===== config.mk =====
export PLATFORM = asap7
export DESIGN_NAME = ccc_apb_cfg_master
export DESIGN_NICKNAME = d
export VERILOG_FILES = /design/src/rtl/ccc_apb_cfg_master.sv
export SDC_FILE = /design/constraint.sdc
export NUM_CORES = 1
export LEC_CHECK = 0
export ABC_AREA = 1
export BUFFER_PORTS_ARGS = -buffer_cell BUFx2_ASAP7_75t_R
export CAP_MARGIN = 20
export CORE_ASPECT_RATIO = 1.4
export CORE_UTILIZATION = 45
export CORNER = TC
export DETAILED_ROUTE_END_ITERATION = 12
export GPL_TIMING_DRIVEN = 0
export PLACE_DENSITY = 0.67
export SYNTH_ARGS = -nofsm -noshare
export SYNTH_HDL_FRONTEND = slang
export SYNTH_SLANG_ARGS = --single-unit
export TNS_END_PERCENT = 100

===== constraint.sdc =====
# times in ps, capacitances in fF
create_clock -name clk -period 370 [get_ports clk]
set_clock_uncertainty 5 [all_clocks]
set_input_delay 55.5 -clock clk [delete_from_list [all_inputs] [get_ports clk]]
set_output_delay 55.5 -clock clk [all_outputs]
set_load 5 [all_outputs]

===== src/rtl/ccc_apb_cfg_master.sv =====
// ccc_apb_cfg_master
// APB-style initiator for the CCC/PLL dynamic-configuration port. Each command
// accepted from the control logic becomes one fixed-length APB transfer
// (SETUP then ACCESS, no PREADY). A write can optionally be followed by a wait
// for the PLL LOCK to stay high for LOCK_STABLE cycles, giving up after
// LOCK_TIMEOUT cycles. Completion is a one-cycle rsp_valid pulse.
//
// Ports:
//   clk, rst_n          block clock (also PCLK), async active-low reset
//   cmd_valid/ready     command handshake; ready only while idle
//   cmd_write/addr/wdata/wait_lock   command fields, latched on acceptance
//   rsp_valid/rdata/err one-cycle response; rdata is 0 for writes, err = lock timeout
//   psel/penable/pwrite/paddr/pwdata   APB request outputs (registered)
//   prdata              APB read data from the CCC
//   pll_lock            asynchronous PLL LOCK, synchronized internally
module ccc_apb_cfg_master #(
  parameter int LOCK_STABLE  = 64,
  parameter int LOCK_TIMEOUT = 65535,
  parameter int CNT_W        = 16
) (
  input  logic       clk,
  input  logic       rst_n,
  input  logic       cmd_valid,
  output logic       cmd_ready,
  input  logic       cmd_write,
  input  logic [5:0] cmd_addr,
  input  logic [7:0] cmd_wdata,
  input  logic       cmd_wait_lock,
  output logic       rsp_valid,
  output logic [7:0] rsp_rdata,
  output logic       rsp_err,
  output logic       psel,
  output logic       penable,
  output logic       pwrite,
  output logic [5:0] paddr,
  output logic [7:0] pwdata,
  input  logic [7:0] prdata,
  input  logic       pll_lock
);

  typedef enum logic [2:0] {
    IDLE,
    SETUP,
    ACCESS,
    WAIT_LOCK,
    RESP
  } state_e;

  localparam logic [CNT_W-1:0] STABLE_TGT  = CNT_W'(LOCK_STABLE);
  localparam logic [CNT_W-1:0] TIMEOUT_TGT = CNT_W'(LOCK_TIMEOUT);
  localparam logic [CNT_W-1:0] CNT_ONE     = CNT_W'(1);
  localparam logic [CNT_W-1:0] CNT_MAX     = '1;

  state_e           state_q, state_d;
  logic             lockMeta_q, lockSync_q;
  logic [CNT_W-1:0] stableCnt_q, stableCnt_d;
  logic [CNT_W-1:0] toCnt_q, toCnt_d;
  logic             waitLock_q, waitLock_d;
  logic             psel_q, psel_d;
  logic             penable_q, penable_d;
  logic             pwrite_q, pwrite_d;
  logic [5:0]       paddr_q, paddr_d;
  logic [7:0]       pwdata_q, pwdata_d;
  logic             rspValid_q, rspValid_d;
  logic [7:0]       rspRdata_q, rspRdata_d;
  logic             rspErr_q, rspErr_d;

  // Two-flop synchronizer; only lockSync_q is ever looked at.
  always_ff @(posedge clk or negedge rst_n) begin
    if (!rst_n) begin
      lockMeta_q <= 1'b0;
      lockSync_q <= 1'b0;
    end else begin
      lockMeta_q <= pll_lock;
      lockSync_q <= lockMeta_q;
    end
  end

  // The latched command fields double as the APB address/data/direction
  // registers, so they naturally hold their last value between transfers.
  // Output registers are loaded from the next-state decode so that every
  // output lines up with the state it belongs to.
  always_comb begin
    state_d     = state_q;
    stableCnt_d = stableCnt_q;
    toCnt_d     = toCnt_q;
    waitLock_d  = waitLock_q;
    pwrite_d    = pwrite_q;
    paddr_d     = paddr_q;
    pwdata_d    = pwdata_q;
    rspRdata_d  = '0;
    rspErr_d    = 1'b0;

    case (state_q)
      IDLE: begin
        if (cmd_valid) begin
          pwrite_d   = cmd_write;
          paddr_d    = cmd_addr;
          pwdata_d   = cmd_wdata;
          waitLock_d = cmd_wait_lock;
          state_d    = SETUP;
        end
      end
      SETUP: begin
        state_d = ACCESS;
      end
      ACCESS: begin
        // Lock waiting only makes sense after a write to the PLL.
        if (waitLock_q && pwrite_q) begin
          stableCnt_d = '0;
          toCnt_d     = '0;
          state_d     = WAIT_LOCK;
        end else begin
          rspRdata_d = pwrite_q ? 8'h00 : prdata;
          state_d    = RESP;
        end
      end
      WAIT_LOCK: begin
        stableCnt_d = !lockSync_q ? '0 :
                      (stableCnt_q == CNT_MAX) ? stableCnt_q : stableCnt_q + CNT_ONE;
        toCnt_d     = (toCnt_q == CNT_MAX) ? toCnt_q : toCnt_q + CNT_ONE;
        // Stable lock is checked first so it wins a tie with the timeout.
        if (stableCnt_q >= STABLE_TGT) begin
          state_d = RESP;
        end else if (toCnt_q >= TIMEOUT_TGT) begin
          rspErr_d = 1'b1;
          state_d  = RESP;
        end
      end
      RESP: begin
        state_d = IDLE;
      end
      default: begin
        state_d = IDLE;
      end
    endcase

    psel_d     = (state_d == SETUP) || (state_d == ACCESS);
    penable_d  = (state_d == ACCESS);
    rspValid_d = (state_d == RESP);
  end

  // State, counters and registered outputs.
  always_ff @(posedge clk or negedge rst_n) begin
    if (!rst_n) begin
      state_q     <= IDLE;
      stableCnt_q <= '0;
      toCnt_q     <= '0;
      waitLock_q  <= 1'b0;
      psel_q      <= 1'b0;
      penable_q   <= 1'b0;
      pwrite_q    <= 1'b0;
      paddr_q     <= '0;
      pwdata_q    <= '0;
      rspValid_q  <= 1'b0;
      rspRdata_q  <= '0;
      rspErr_q    <= 1'b0;
    end else begin
      state_q     <= state_d;
      stableCnt_q <= stableCnt_d;
      toCnt_q     <= toCnt_d;
      waitLock_q  <= waitLock_d;
      psel_q      <= psel_d;
      penable_q   <= penable_d;
      pwrite_q    <= pwrite_d;
      paddr_q     <= paddr_d;
      pwdata_q    <= pwdata_d;
      rspValid_q  <= rspValid_d;
      rspRdata_q  <= rspRdata_d;
      rspErr_q    <= rspErr_d;
    end
  end

  assign cmd_ready = (state_q == IDLE);
  assign psel      = psel_q;
  assign penable   = penable_q;
  assign pwrite    = pwrite_q;
  assign paddr     = paddr_q;
  assign pwdata    = pwdata_q;
  assign rsp_valid = rspValid_q;
  assign rsp_rdata = rspRdata_q;
  assign rsp_err   = rspErr_q;

endmodule


===== asap7_excerpts/config.mk =====
# From asap7/config.mk (excerpt)
# A value set with ?= is a default, which the design's own settings replace.
export DONT_USE_CELLS          = *x1p*_ASAP7* *xp*_ASAP7*
export DONT_USE_CELLS          += SDF* ICG*
export PLACE_DENSITY ?= 0.60
export MIN_ROUTING_LAYER       ?= M2
export MIN_CLK_ROUTING_LAYER   ?= M4
export MAX_ROUTING_LAYER       ?= M7

===== asap7_excerpts/tech.lef =====
# From asap7/lef/asap7_tech_1x_201209.lef (excerpt)
LAYER M2
  TYPE ROUTING ;
  DIRECTION HORIZONTAL ;
  WIDTH 0.018 ;
  PITCH 0.045 0.036 ;
END M2
LAYER M3
  TYPE ROUTING ;
  DIRECTION VERTICAL ;
  PITCH 0.036 ;
  WIDTH 0.018 ;
END M3
LAYER M4
  TYPE ROUTING ;
  DIRECTION HORIZONTAL ;
  PITCH 0.048 ;
  WIDTH 0.024 ;
END M4
LAYER M5
  TYPE ROUTING ;
  DIRECTION VERTICAL ;
  PITCH 0.048 ;
  WIDTH 0.024 ;
END M5
LAYER M6
  TYPE ROUTING ;
  DIRECTION HORIZONTAL ;
  PITCH 0.064 ;
  WIDTH 0.032 ;
END M6
LAYER M7
  TYPE ROUTING ;
  DIRECTION VERTICAL ;
  PITCH 0.064 ;
  WIDTH 0.032 ;
  TYPE ROUTING ;
  DIRECTION VERTICAL ;
END M7
# From asap7/lef/asap7sc7p5t_28_R_1x_220121a.lef (excerpt)
SITE asap7sc7p5t
  CLASS CORE ;
  SIZE 0.054 BY 0.270 ;
END asap7sc7p5t

===== asap7_excerpts/setRC.tcl =====
# From asap7/setRC.tcl (excerpt)
# Resistance in kohm and capacitance in fF, per um of wire. Final timing uses extracted values instead.
set_layer_rc -layer M2 -resistance 4.62311E-02 -capacitance 1.84542E-01
set_layer_rc -layer M3 -resistance 3.63251E-02 -capacitance 1.53955E-01
set_layer_rc -layer M4 -resistance 2.03083E-02 -capacitance 1.89434E-01
set_layer_rc -layer M5 -resistance 1.93005E-02 -capacitance 1.71593E-01
set_layer_rc -layer M6 -resistance 1.18619E-02 -capacitance 1.76146E-01
set_layer_rc -layer M7 -resistance 1.25311E-02 -capacitance 1.47030E-01
set_wire_rc -signal -resistance 3.23151E-02 -capacitance 1.73323E-01
set_wire_rc -clock -resistance 5.13971E-02 -capacitance 1.44549E-01

===== asap7_excerpts/cells.lib =====
/* An excerpt, not the whole library; the values are those that the flow read. It holds, for a
   selection of cell families, the type with the most total area after synthesis of the first run.
   It also covers part of the worst setup path after synthesis of the first run. Delay tables are
   given for some arcs of that path. Further tables are examples, with their first few index points
   only. All files have the units and conditions of the first. Other cells, attributes and tables
   are omitted. */
/* asap7/lib/NLDM/asap7sc7p5t_INVBUF_RVT_TT_nldm_220122.lib.gz */
library (asap7sc7p5t_INVBUF_RVT_TT_nldm_211120) {
  delay_model : table_lookup;
  capacitive_load_unit (1,ff);
  leakage_power_unit : "1pW";
  time_unit : "1ps";
  voltage_unit : "1V";
  input_threshold_pct_fall : 50;
  input_threshold_pct_rise : 50;
  nom_temperature : 25;
  nom_voltage : 0.7;
  output_threshold_pct_fall : 50;
  output_threshold_pct_rise : 50;
  slew_lower_threshold_pct_fall : 10;
  slew_lower_threshold_pct_rise : 10;
  slew_upper_threshold_pct_fall : 90;
  slew_upper_threshold_pct_rise : 90;
  operating_conditions (PVT_0P7V_25C) {
    process : 1;
    temperature : 25;
    voltage : 0.7;
  }
  cell (INVx1_ASAP7_75t_R) {
    area : 0.04374;
    leakage_power () {
      value : 51.1588;
    }
    pin (Y) {
      direction : output;
      function : "!A";
    }
    pin (A) {
      direction : input;
      capacitance : 0.619928;
    }
  }
}
/* asap7/lib/NLDM/asap7sc7p5t_OA_RVT_TT_nldm_211120.lib.gz */
library (asap7sc7p5t_OA_RVT_TT_nldm_211120) {
  cell (OAI21x1_ASAP7_75t_R) {
    area : 0.11664;
    leakage_power () {
      value : 140.085;
    }
    pin (Y) {
      direction : output;
      function : "(!A1 * !A2) + (!B)";
    }
    pin (A1) {
      direction : input;
      capacitance : 1.1124;
    }
    pin (A2) {
      direction : input;
      capacitance : 0.952497;
    }
    pin (B) {
      direction : input;
      capacitance : 1.25069;
    }
  }
}
/* asap7/lib/NLDM/asap7sc7p5t_SEQ_RVT_TT_nldm_220123.lib */
library (asap7sc7p5t_SEQ_RVT_TT_nldm_220123) {
  power_lut_template (passive_power_template_7x1) {
    variable_1 : input_transition_time;
  }
  cell (DFFASRHQNx1_ASAP7_75t_R) {
    area : 0.37908;
    leakage_power () {
      value : 288.555;
    }
    pin (QN) {
      direction : output;
      function : "IQN";
    }
    pin (CLK) {
      direction : input;
      capacitance : 0.462899;
      internal_power () {
        when : "(!D * !RESETN * !SETN * !QN)";
        rise_power (passive_power_template_7x1) {
          index_1 ("5, 10, 20");
          values ( \
            "0.267014, 0.264108, 0.259228" \
          );
        }
      }
    }
    pin (D) {
      direction : input;
      capacitance : 0.561679;
    }
    pin (RESETN) {
      direction : input;
      capacitance : 0.73979;
    }
    pin (SETN) {
      direction : input;
      capacitance : 1.07945;
    }
    ff (IQN,IQNN) {
      clear : "!SETN";
      clocked_on : "CLK";
      next_state : "!D";
      preset : "!RESETN";
    }
  }
}
/* asap7/lib/NLDM/asap7sc7p5t_SIMPLE_RVT_TT_nldm_211120.lib.gz */
library (asap7sc7p5t_SIMPLE_RVT_TT_nldm_211120) {
  lu_table_template (delay_template_7x7_x1) {
    variable_1 : input_net_transition;
    variable_2 : total_output_net_capacitance;
  }
  cell (AND3x1_ASAP7_75t_R) {
    area : 0.08748;
    leakage_power () {
      value : 100.76;
    }
    pin (Y) {
      direction : output;
      function : "(A * B * C)";
    }
    pin (A) {
      direction : input;
      capacitance : 0.589755;
    }
    pin (B) {
      direction : input;
      capacitance : 0.553015;
    }
    pin (C) {
      direction : input;
      capacitance : 0.55229;
    }
  }
  cell (AND4x2_ASAP7_75t_R) {
    area : 0.11664;
    pin (Y) {
      direction : output;
      function : "(A * B * C * D)";
      timing () {
        related_pin : "A";
        timing_sense : positive_unate;
        timing_type : combinational;
        cell_rise (delay_template_7x7_x1) {
          index_1 ("5, 10, 20, 40, 80, 160, 320");
          index_2 ("1.44, 2.88, 5.76, 11.52, 23.04, 46.08, 92.16");
          values ( \
            "32.781, 37.4793, 45.1791, 58.1731, 81.8767, 127.812, 219.11", \
            "33.7858, 38.5448, 46.2172, 59.23, 82.975, 128.907, 220.199", \
            "36.3414, 41.0881, 48.7521, 61.7787, 85.5139, 131.456, 222.754", \
            "42.2259, 46.9299, 54.574, 67.6223, 91.3509, 137.3, 228.606", \
            "51.1728, 55.9796, 63.7898, 76.9806, 100.775, 146.751, 238.056", \
            "64.2386, 69.2081, 76.9927, 90.1852, 114.16, 160.396, 251.738", \
            "82.1692, 87.5364, 95.6727, 108.818, 132.772, 179.23, 271.212" \
          );
        }
      }
    }
    pin (A) {
      direction : input;
      capacitance : 0.594102;
    }
    pin (B) {
      direction : input;
      capacitance : 0.551155;
    }
    pin (C) {
      direction : input;
      capacitance : 0.548683;
    }
    pin (D) {
      direction : input;
      capacitance : 0.565816;
    }
  }
  cell (NAND2x1_ASAP7_75t_R) {
    area : 0.08748;
    leakage_power () {
      value : 91.2355;
    }
    pin (Y) {
      direction : output;
      function : "(!A) + (!B)";
      timing () {
        related_pin : "B";
        timing_sense : negative_unate;
        timing_type : combinational;
        cell_fall (delay_template_7x7_x1) {
          index_1 ("5, 10, 20, 40, 80, 160, 320");
          index_2 ("0.72, 1.44, 2.88, 5.76, 11.52, 23.04, 46.08");
          values ( \
            "6.5223, 8.65977, 12.8212, 21.0656, 37.5115, 70.413, 136.198", \
            "8.14373, 10.2745, 14.4145, 22.6994, 39.1016, 72.107, 137.834", \
            "10.2158, 13.1088, 17.7457, 25.9856, 42.3784, 75.3163, 141.036", \
            "12.9037, 16.8992, 23.1671, 32.7547, 49.335, 82.1571, 147.899", \
            "15.9811, 21.3879, 30.0204, 43.0511, 62.8081, 95.4389, 161.352", \
            "19.2702, 26.6206, 38.4652, 56.308, 82.4591, 122.475, 188.335", \
            "21.6028, 31.7518, 47.6553, 72.2157, 108.6, 161.703, 241.635" \
          );
        }
      }
    }
    pin (A) {
      direction : input;
      capacitance : 0.990183;
    }
    pin (B) {
      direction : input;
      capacitance : 0.990331;
    }
  }
  cell (NOR2x1_ASAP7_75t_R) {
    area : 0.08748;
    pin (Y) {
      direction : output;
      function : "(!A * !B)";
      timing () {
        related_pin : "B";
        timing_sense : negative_unate;
        timing_type : combinational;
        cell_rise (delay_template_7x7_x1) {
          index_1 ("5, 10, 20, 40, 80, 160, 320");
          index_2 ("0.72, 1.44, 2.88, 5.76, 11.52, 23.04, 46.08");
          values ( \
            "8.21993, 11.1629, 16.8677, 28.0452, 50.4656, 95.2178, 184.709", \
            "9.71345, 12.7294, 18.3724, 29.6078, 52.0548, 96.8005, 186.4", \
            "12.2779, 15.8252, 21.623, 32.8967, 55.2697, 99.886, 189.438", \
            "15.6756, 20.4139, 27.8606, 39.4473, 61.8779, 106.531, 195.971", \
            "19.9003, 26.358, 36.3008, 51.8688, 75.5422, 120.47, 208.914", \
            "25.2662, 33.8815, 47.4124, 68.0857, 99.8104, 147.629, 237.408", \
            "31.9081, 43.0836, 61.2083, 89.1961, 132.093, 195.567, 292.277" \
          );
        }
      }
    }
    pin (A) {
      direction : input;
      capacitance : 1.00136;
    }
    pin (B) {
      direction : input;
      capacitance : 1.01718;
    }
  }
}

* The excerpt's cells in the synthesized netlist of the first run *
instances and area
  cell              count  area of all instances (µm²)
  DFFASRHQNx1       64     24.261
  NAND2x1           50     4.374
  AND3x1            32     2.799
  OAI21x1           24     2.799
  INVx1             62     2.712
  NOR2x1            27     2.362
  AND4x2            1      0.117
  other types (20)  110    12.233
  all cells         370    51.657

* Cell delays on the worst setup path before layout of the first run *
Ideal clock, no wire load.

launch
  kind = reg-to-reg
  clock arrival at the launching flip-flop = 0.0 ps

arc by arc
  cell         timing arc  edges       slew at the input (ps)  fanout  load (fF)  arc delay (ps)
  DFFASRHQNx1  CLK->QN     rise->fall  0.0                     4       5.06       75.6
  NOR2x2       B->Y        fall->rise  52.0                    7       4.76       27.7
  AND4x2       A->Y        rise->rise  34.9                    5       4.95       50.9
  AOI21x1      A2->Y       rise->fall  32.4                    2       2.31       18.4
  NOR2x1       B->Y        fall->rise  25.5                    2       1.82       18.7
  BUFx3        A->Y        rise->rise  23.9                    10      8.40       31.6
  NAND2x1      B->Y        rise->fall  28.8                    1       1.25       13.9
  OAI21x1      B->Y        fall->rise  16.1                    1       0.56       8.7

at the end point
  arrival time = 245.5 ps
  required time = 336.5 ps
  slack = 91.0 ps

==> flow_summary.json, run 1 <==
{
  "status": "complete, no violations",
  "drtPass1Iterations": 3,
  "htree_levels": 3,
  "grt_pass1_vias": 3341,
  "powerDensity_nw_per_um2": 10740,
  "cts_tree": "done",
  "hp-class": "primary input to asynchronous set/reset pin",
  "n_antenna_cell": 0,
  "hold_viol": 0,
  "ys.flop_type": "DFFASRHQNx1",
  "synth_area_um2": 51.66,
  "m2Wirelength_um": 306,
  "io_buffer_count": 54,
  "fp-row-count": 46,
  "dp_cells": 579,
  "irDropWorstVdd_mv": 3.324,
  "ys_seq_area_frac": 0.4697,
  "dp_hpwl_um": 647.5,
  "drv_cap": 0,
  "synth.area.top_cells": "DFFASRHQNx1, NAND2x1, NAND3x1",
  "register_area_um2": 24.26,
  "grt_first_pass_wirelength_um": 1451,
  "start_kind": "register",
  "worstReg2RegStart": "toCnt_q[0]$_DFFE_PN0P_",
  "path_max_fanout": 10,
  "area_delta_synth_final_pct": 23.99,
  "setup_viol": 0,
  "syn_avg_cell_area_um2": 0.1396,
  "nNetsFinal": 537,
  "nFillCells": 612,
  "dieArea_um2": 162.3,
  "yosysTopAreaCell": "DFFASRHQNx1",
  "arrival_ps": 270,
  "vias": 3413,
  "cp-startpoint": "rsp_valid$_DFF_PN0_",
  "fin_cells": 606,
  "io_pins": 56,
  "synth-seq-cells": 64,
  "numCtsBuffers": 9,
  "wl_m3_um": 466,
  "synthCells": 370,
  "crit_required_ps": 310,
  "gp_congestion": 0.5374,
  "fp.dieW_um": 11.06,
  "root_buffer": "BUFx4",
  "finalCritPeriodShare": 0.8933,
  "drc": 0,
  "clkTransAtPathRegs_ps": 23,
  "dr_wl_m4_um": 47,
  "path_class": "register to output pin",
  "cts.repair.resized": 0,
  "grt-ovfl-total": 0,
  "grt_max_degree": 65,
  "async_flop_share": 1.000,
  "multi_input_comb_area_um2": 23.30,
  "final_max_slew_viol_count": 0,
  "cts_sinks": 64,
  "vias_per_cell": 5.632,
  "die_h_um": 14.68,
  "cp-end-kind": "output pin",
  "max_freq_mhz": 3025,
  "core-area_um2": 112.0,
  "clk_path_buf_depth": 2,
  "drive_above_1_share": 0.2471,
  "worst_slew_pin_slew_ps": 112.7,
  "clock_latency_ps": 62,
  "synth.distinct_cells": 27,
  "routed_wl_um": 869,
  "slew_headroom": 0.6480,
  "start_util": 0.4612,
  "power_leakage_nw": 45.33,
  "synth.top_cell.area_share": 0.4697,
  "yosys_warnings": 1,
  "cts_setup_buffers": 0,
  "finalWorstPathRequiredPeriod_ps": 330.5,
  "drt_iter0_markers": 68,
  "rsz0062_at_grt": "false",
  "wl_per_cell_um": 1.434,
  "ant_nets": 0,
  "fin_tns_setup_ps": 0,
  "grt.total_usage": 0.06895
}
cell type report:
class                           instances  area share
Clock inverter                          5    0.007057
Tie cell                               64     0.04371
Multi-Input combinational cell        228      0.3638
Inverter                               66     0.04621
Clock buffer                           11     0.02071
Tap cell                               92     0.04188
Buffer                                 11     0.01707
Timing Repair Buffer                   65     0.08081
Sequential cell                        64      0.3788
cells in the final DEF, fill, tap and decap left out, types with 2 or more instances in the layout:
master	count
DFFASRHQNx1	64
BUFx4	9
AO21x1	29
OAI21x1	24
AOI21x1	8
BUFx12f	2
OR3x1	7
NAND3x1	18
AND2x2	13
OA21x2	5
XOR2x2	4
NOR2x1	27
BUFx2	70
INVx5	2
AND3x1	32
INVx3	2
TIEHIx1	64
INVx1	62
NAND2x1	50
BUFx3	2
INVx2	3
NOR2x2	4
BUFx10	2
OR4x1	2
INVx4	2
state kept, by name, summed over array words and instances (netlist names):
signal,count
rsp_err,1
lockMeta_q,1
waitLock_q,1
pwrite,1
state_q,2
paddr,6
rsp_rdata,8
penable,1
psel,1
rsp_valid,1
stableCnt_q,16
lockSync_q,1
toCnt_q,16
pwdata,8
final timing paths:
kind | to | slack, ps | cells after the start
max | cmd_ready | 39 | 4
min | lockMeta_q$_DFF_PN0_ | 0.5 | 1
max reg2reg | toCnt_q[13]$_DFFE_PN0P_ | 73 | 7
min reg2reg | lockSync_q$_DFF_PN0_ | 41 | 1
max in group asynchronous | psel$_DFF_PN0_ | 254 | 3
min in group clk | rsp_rdata[2]$_DFF_PN0_ | 3 | 2
report_power, final:
part	total [mW]	internal (mW)	switching (mW)
clock network	0.154	0.0731	0.0808
registers	0.237	0.211	0.0255
logic	0.297	0.108	0.189
metrics by stage:
step | power, mW | setup slack, ps | area, um2 | utilization | hold WS (ps)
3_3_place_gp | 0.5338 | 77.21 | 61.03 | 0.5449 | 42.15
4_1_cts | 0.6904 | 36.86 | 62.88 | 0.5614 | 0.02758
3_5_place_dp | 0.5375 | 72.06 | 61.03 | 0.5449 | 42.22
2_1_floorplan | 0.4678 | 91.00 | 54.41 | - | 29.34
5_1_grt | 0.7160 | 25.37 | 64.05 | 0.5719 | 0.2260
6_report | 0.6877 | 39.47 | 64.05 | 0.5719 | 0.5010
cells by family (layout without fill, tap and decap cells):
group	count (synthesis)	after routing	share of synthesized area
flops	64	64	0.4697
simple gates	157	157	0.3043
compound gates	66	66	0.1312
other cells	1	64	0.0008467
buf+inv	77	158	0.07846
xor+xnor	5	5	0.01552
cell usage after synthesis (2+ instances only):
cell / count
OR3x1: 7
AOI21x1: 8
OR4x1: 2
OA21x2: 5
NOR2x2: 4
AND2x2: 13
NAND2x1: 50
INVx2: 3
BUFx2: 7
DFFASRHQNx1: 64
INVx1: 62
BUFx3: 2
AO21x1: 29
XOR2x2: 4
NAND3x1: 18
AND3x1: 32
NOR2x1: 27
OAI21x1: 24
critical path, cell delays in order, from the launching register on:
cell and delay, ps:
DFFASRHQNx1 72, AND3x1 32, BUFx2 32, BUFx2 37, BUFx2 34
per-layer routing:
| metal | GRT usage | vias up | share of wire |
|---|---|---|---|
| M4 | 0.02158 | 45 | 0.054 |
| M7 | 0 | - | 0 |
| M6 | 0 | 0 | 0 |
| M2 | 0.1347 | 1869 | 0.35 |
| M1 | - | 1379 | - |
| M3 | 0.1514 | 120 | 0.54 |
| M5 | 0.02717 | 0 | 0.054 |
timing repair:
| action | in CTS | in global routing |
|---|---|---|
| setup endpoints to repair | 0 | 0 |
| hold endpoints to repair | 1 | 8 |
| hold buffers | 1 | 8 |
No activity file was read; power rests on OpenSTA's default activity.
==> inputs of run 2 (changes only) <==
--- a/config.mk
+++ b/config.mk
@@ -13,6 +13,8 @@
 export CORNER = TC
 export DETAILED_ROUTE_END_ITERATION = 12
 export GPL_TIMING_DRIVEN = 0
+export HOLD_SLACK_MARGIN = 12.0
+export MAX_ROUTING_LAYER = M5
 export PLACE_DENSITY = 0.67
 export SYNTH_ARGS = -nofsm -noshare
 export SYNTH_HDL_FRONTEND = slang
==> run 2 against run 1 <==
Clock power about the same. Worst hold slack better by 15 ps. Total power is essentially flat. Sequential share of layout area shrank 0.086 points. Core utilization rose by 0.13 points. Largest power group unchanged. Register-to-register slack got worse by 2 ps. Critical path depth did not move. Global-route usage grew 2.2 points. Routed wire length is 0.12% lower.
==> flow_summary.json, run 2 (same netlist as run 1, synthesis figures left out) <==
{
  "final_max_slew_viol_count": 0,
  "drv_cap": 0,
  "status": "complete, no violations",
  "setup_viol": 0,
  "start_kind": "register",
  "fp-row-count": 46,
  "crit_chain": "AND3x1 > BUFx2 > BUFx2 > BUFx2",
  "drive_above_1_share": 0.2500,
  "root_buffer": "BUFx4",
  "clock_latency_ps": 63,
  "cpPeakStageDelay_ps": 72,
  "area_delta_synth_final_pct": 24.27,
  "hp-class": "primary input to asynchronous set/reset pin",
  "nFillCells": 619,
  "clk_path_buf_depth": 2,
  "pwr-share-clk": 0.224,
  "cts_tree": "done",
  "start_util": 0.4612,
  "p_int_mw": 0.3925,
  "p_switching_mw": 0.2957,
  "die_h_um": 14.68,
  "preCtsSetupSlack_ps": 72.00,
  "largestRegisters": "stableCnt_q (16), toCnt_q (16)",
  "whs_ps": 15.43,
  "hold_viol": 0,
  "path_class": "register to output pin",
  "fin_total_pwr_mw": 0.6882,
  "crit_required_ps": 310,
  "finalWorstPathRequiredPeriod_ps": 330.6,
  "drc": 0,
  "irDropWorstVdd_mv": 3.323,
  "final.setup.worst_slack_ps": 39.37,
  "vias_per_cell": 5.620,
  "power_leakage_nw": 45.47,
  "clkTransAtPathRegs_ps": 23,
  "grt-ovfl-total": 0,
  "crit_path_frequent_cell": "BUFx2",
  "nNetsFinal": 539,
  "core-area_um2": 112.0,
  "n_antenna_cell": 0,
  "ant_nets": 0,
  "slew_headroom": 0.6468,
  "worst_slew_pin_slew_ps": 113.0,
  "cts_sinks": 64,
  "gp_congestion": 0.5679,
  "io_pins": 56,
  "numCtsBuffers": 9,
  "rsz0062_at_grt": "false",
  "final_cell_mix": "BUFx2, DFFASRHQNx1, TIEHIx1",
  "wl_per_cell_um": 1.428,
  "fp.dieW_um": 11.06,
  "layout_commonest_cell": "BUFx2",
  "drtPass1Iterations": 3,
  "routed_wl_um": 868,
  "grt_max_degree": 65,
  "vias": 3417,
  "grt_pass1_vias": 3369,
  "htree_levels": 3,
  "drt_iter0_markers": 80,
  "path_max_fanout": 10,
  "finalCritPeriodShare": 0.8936,
  "dieArea_um2": 162.3,
  "grt.total_usage": 0.09061,
  "swShare": 0.4296,
  "seqPwrFrac": 0.344,
  "combPwrFrac": 0.432,
  "arrival_ps": 270,
  "cp-end-kind": "output pin",
  "fin_util": 0.5732,
  "io_buffer_count": 54,
  "powerDensity_nw_per_um2": 10720,
  "max_freq_mhz": 3025,
  "grt_first_pass_wirelength_um": 1467,
  "dp_hpwl_um": 647.5,
  "fin_tns_setup_ps": 0,
  "crit_slowest_cell": "DFFASRHQNx1"
}
-- run 2: stage by stage --
stage | std cells | instance area, um2
5_1_grt | 608 | 64.20
4_1_cts | 605 | 63.54
3_3_place_gp | 579 | 61.03
6_report | 608 | 64.20
3_5_place_dp | 579 | 61.03
2_1_floorplan | 433 | 54.41
-- run 2: final timing paths --
kind | to | depth (start not counted) | from | slack [ps]
hold reg to reg | lockSync_q$_DFF_PN0_ | 1 | lockMeta_q$_DFF_PN0_ | 41
hold / removal | lockMeta_q$_DFF_PN0_ | 2 | rst_n | 15
setup / recovery | cmd_ready | 4 | rsp_valid$_DFF_PN0_ | 39
min in group clk | rsp_rdata[6]$_DFF_PN0_ | 3 | prdata[6] | 18
max in group asynchronous | pwdata[7]$_DFFE_PN0P_ | 4 | rst_n | 239
setup reg to reg | toCnt_q[11]$_DFFE_PN0P_ | 7 | toCnt_q[0]$_DFFE_PN0P_ | 71
-- run 2: worst max-delay path: cells and delay by family (launching register included) --
kind                   cells  cell delay, ps
and+or+nand+nor            1              32
DFF                        1              72
buffers and inverters      3             103
-- run 2: power groups by stage --
stage	clock network [mW]	registers (mW)	logic, mW
2_1_floorplan	0	0.239	0.229
3_3_place_gp	0	0.241	0.293
3_5_place_dp	0	0.242	0.295
4_1_cts	0.157	0.237	0.298
5_1_grt	0.163	0.240	0.313
6_report	0.154	0.237	0.297
-- run 2: timing repair --
action	CTS	global route
endpoints found under the hold margin	9	22
hold buffers	10	1
gates resized for setup	0	0
setup buffers	0	0
-- run 2: layer usage --
layer / vias up / share of wire / global-route usage / routed length, um
M3: 111 / 0.54 / 0.1550 / 471
M4: 50 / 0.048 / 0.02108 / 42
M5: 0 / 0.053 / 0.02614 / 46
M2: 1873 / 0.35 / 0.1349 / 307
M1: 1383 / - / - / -
M6: 0 / 0 / - / 0
M7: - / 0 / - / 0
-- run 2: area by class of cell --
type                            instances  area (um2)  share of cell area
Tap cell                               92       2.683             0.04179
Multi-Input combinational cell        228       23.30              0.3629
Inverter                               66       2.960             0.04610
Clock buffer                           11       1.327             0.02067
Timing Repair Buffer                   67       5.322             0.08290
Buffer                                 11       1.094             0.01703
Sequential cell                        64       24.26              0.3779
Clock inverter                          5      0.4520            0.007041
Tie cell                               64       2.799             0.04361
==> inputs of run 3 (changes only) <==
--- a/config.mk
+++ b/config.mk
@@ -6,7 +6,7 @@
 export NUM_CORES = 1
 export LEC_CHECK = 0
 export ABC_AREA = 1
-export BUFFER_PORTS_ARGS = -buffer_cell BUFx2_ASAP7_75t_R
+export BUFFER_PORTS_ARGS = -buffer_cell BUFx4_ASAP7_75t_R
 export CAP_MARGIN = 20
 export CORE_ASPECT_RATIO = 1.4
 export CORE_UTILIZATION = 45
@@ -16,6 +16,8 @@
 export HOLD_SLACK_MARGIN = 12.0
 export MAX_ROUTING_LAYER = M5
 export PLACE_DENSITY = 0.67
+export REMOVE_ABC_BUFFERS = 1
+export SKIP_LAST_GASP = 1
 export SYNTH_ARGS = -nofsm -noshare
 export SYNTH_HDL_FRONTEND = slang
 export SYNTH_SLANG_ARGS = --single-unit
==> run 3 against run 2 <==
Cell count shrank 2.3%. Worst hold slack lost 1.8 ps. Via count shrank 0.50%. Largest power group unchanged. Highest routed layer unchanged.
==> flow_summary.json, run 3 (same netlist as run 1, synthesis figures left out) <==
{
  "preCtsSetupSlack_ps": -17.29,
  "io_pins": 56,
  "clk_path_buf_depth": 2,
  "grt-ovfl-total": 0,
  "grt.total_usage": 0.09304,
  "vias_per_cell": 5.724,
  "drtPass1Iterations": 2,
  "grt_max_degree": 65,
  "wl_per_cell_um": 1.519,
  "grt_first_pass_wirelength_um": 1497,
  "crit_required_ps": 421,
  "crit_chain": "INVx1 > AND3x2 > INVx2 > AOI21x1 > NOR2x1 > INVx2 > OAI21x1",
  "rsz0062_at_grt": "false",
  "fin_tns_setup_ps": 0,
  "largestRegisters": "stableCnt_q (16), toCnt_q (16)",
  "cts_setup_buffers": 0,
  "die_h_um": 14.68,
  "start_kind": "register",
  "grt_pass1_vias": 3470,
  "place_area_um2": 61.62,
  "busiest_layer": "M3",
  "numCtsBuffers": 9,
  "r2r_cells": 7,
  "clkTransAtPathRegs_ps": 22,
  "max_freq_mhz": 2863,
  "worst_slew_pin_slew_ps": 194.0,
  "p_switching_mw": 0.2883,
  "routed_wl_um": 902,
  "slew_headroom": 0.3937,
  "p_int_mw": 0.4116,
  "n_antenna_cell": 0,
  "path_class": "register to register",
  "path_max_fanout": 11,
  "drive_above_1_share": 0.2311,
  "cts_tree": "done",
  "power_leakage_nw": 45.89,
  "dp_hpwl_um": 658.7,
  "fp-row-count": 46,
  "drc": 0,
  "irDropWorstVdd_mv": 4.148,
  "start_util": 0.4612,
  "final_cell_mix": "BUFx4, DFFASRHQNx1, TIEHIx1",
  "hold_viol": 0,
  "arrival_ps": 400,
  "crit_path_frequent_cell": "INVx2",
  "critPathTopFamily": "simple AND/OR/NAND/NOR gates",
  "finalWorstPathRequiredPeriod_ps": 349.3,
  "ant_nets": 0,
  "cpPeakStageDelay_ps": 68,
  "clock_latency_ps": 62,
  "dieArea_um2": 162.3,
  "use_m2": 0.1356,
  "seqPwrFrac": 0.344,
  "status": "complete, no violations",
  "area_delta_synth_final_pct": 24.19,
  "final_max_slew_viol_count": 0,
  "htree_levels": 3,
  "cts_sinks": 64,
  "cp-end-kind": "register",
  "gp_congestion": 0.5451,
  "drt_iter0_markers": 81,
  "groute.layer.m3.usage": 0.1579,
  "root_buffer": "BUFx4",
  "vias": 3400,
  "path_buf_inv": 3,
  "nNetsFinal": 526,
  "core-area_um2": 112.0,
  "finalCritPeriodShare": 0.9441,
  "grtUsagem4": 0.01935,
  "nFillCells": 620,
  "setup_viol": 0,
  "swShare": 0.4120,
  "powerDensity_nw_per_um2": 10910,
  "pwr-share-clk": 0.225,
  "crit_slowest_cell": "DFFASRHQNx1",
  "critical_path_cell_count": 7,
  "final.setup.worst_slack_ps": 20.67,
  "fp.dieW_um": 11.06,
  "hp-class": "primary input to asynchronous set/reset pin",
  "combPwrFrac": 0.432,
  "drv_cap": 0,
  "stdcell_area_um2": 64.15,
  "io_buffer_count": 55
}
[run 3: through the flow]
step	utilization	total power [mW]	instances	hold slack [ps]
floorplan	-	0.4513	422	29.34
global placement	0.5501	0.5448	569	42.42
detailed placement	0.5501	0.5474	569	42.39
CTS	0.5728	0.7053	594	14.86
global route	0.5728	0.7259	594	15.73
finish	0.5728	0.7000	594	13.59
[run 3: timing repair]
action,in CTS,in global routing
hold buffers,10,0
hold endpoints to repair,9,0
endpoints found under the setup margin,16,0
gates resized for setup,1,0
[run 3: layout make-up]
cell class,count,area [um2],share of cell area
multi-input combinational,228,23.31,0.3634
inverter,66,2.960,0.04614
timing repair buffer,65,6.342,0.09886
tie,64,2.799,0.04364
tap,92,2.683,0.04182
sequential,64,24.26,0.3782
clock inverter,3,0.2624,0.004091
clock buffer,12,1.531,0.02386
[run 3: worst reg2reg max path: stages (launching register included)]
cell and delay (ps):
DFFASRHQNx1 68, INVx1 18, AND3x2 58, INVx2 44, AOI21x1 33, NOR2x1 55, INVx2 46, OAI21x1 16
[run 3: power by group through the flow]
stage	registers [mW]	logic [mW]	clock network [mW]
final	0.241	0.302	0.157
after global routing	0.243	0.316	0.167
after CTS	0.241	0.305	0.160
after detailed placement	0.246	0.302	0
after global placement	0.245	0.300	0
after floorplan	0.242	0.209	0
[run 3: per-layer routing]
layer,wire [um],part of all wire,up-vias
M1,-,-,1356
M2,312,0.35,1863
M3,490,0.54,123
M4,44,0.049,58
M5,55,0.061,0
M6,0,0,0
M7,0,0,-
[run 3: final timing paths]
| check | from | to | slack (ps) |
|---|---|---|---|
| hold reg to reg | lockMeta_q$_DFF_PN0_ | lockSync_q$_DFF_PN0_ | 42 |
| min in group clk | cmd_wdata[1] | pwdata[1]$_DFFE_PN0P_ | 25 |
| hold / removal | rst_n | toCnt_q[9]$_DFFE_PN0P_ | 14 |
| setup / recovery | state_q[1]$_DFF_PN0_ | toCnt_q[7]$_DFFE_PN0P_ | 21 |
| max in group asynchronous | rst_n | pwdata[6]$_DFFE_PN0P_ | 304 |
| setup reg to reg | state_q[1]$_DFF_PN0_ | toCnt_q[7]$_DFFE_PN0P_ | 21 |
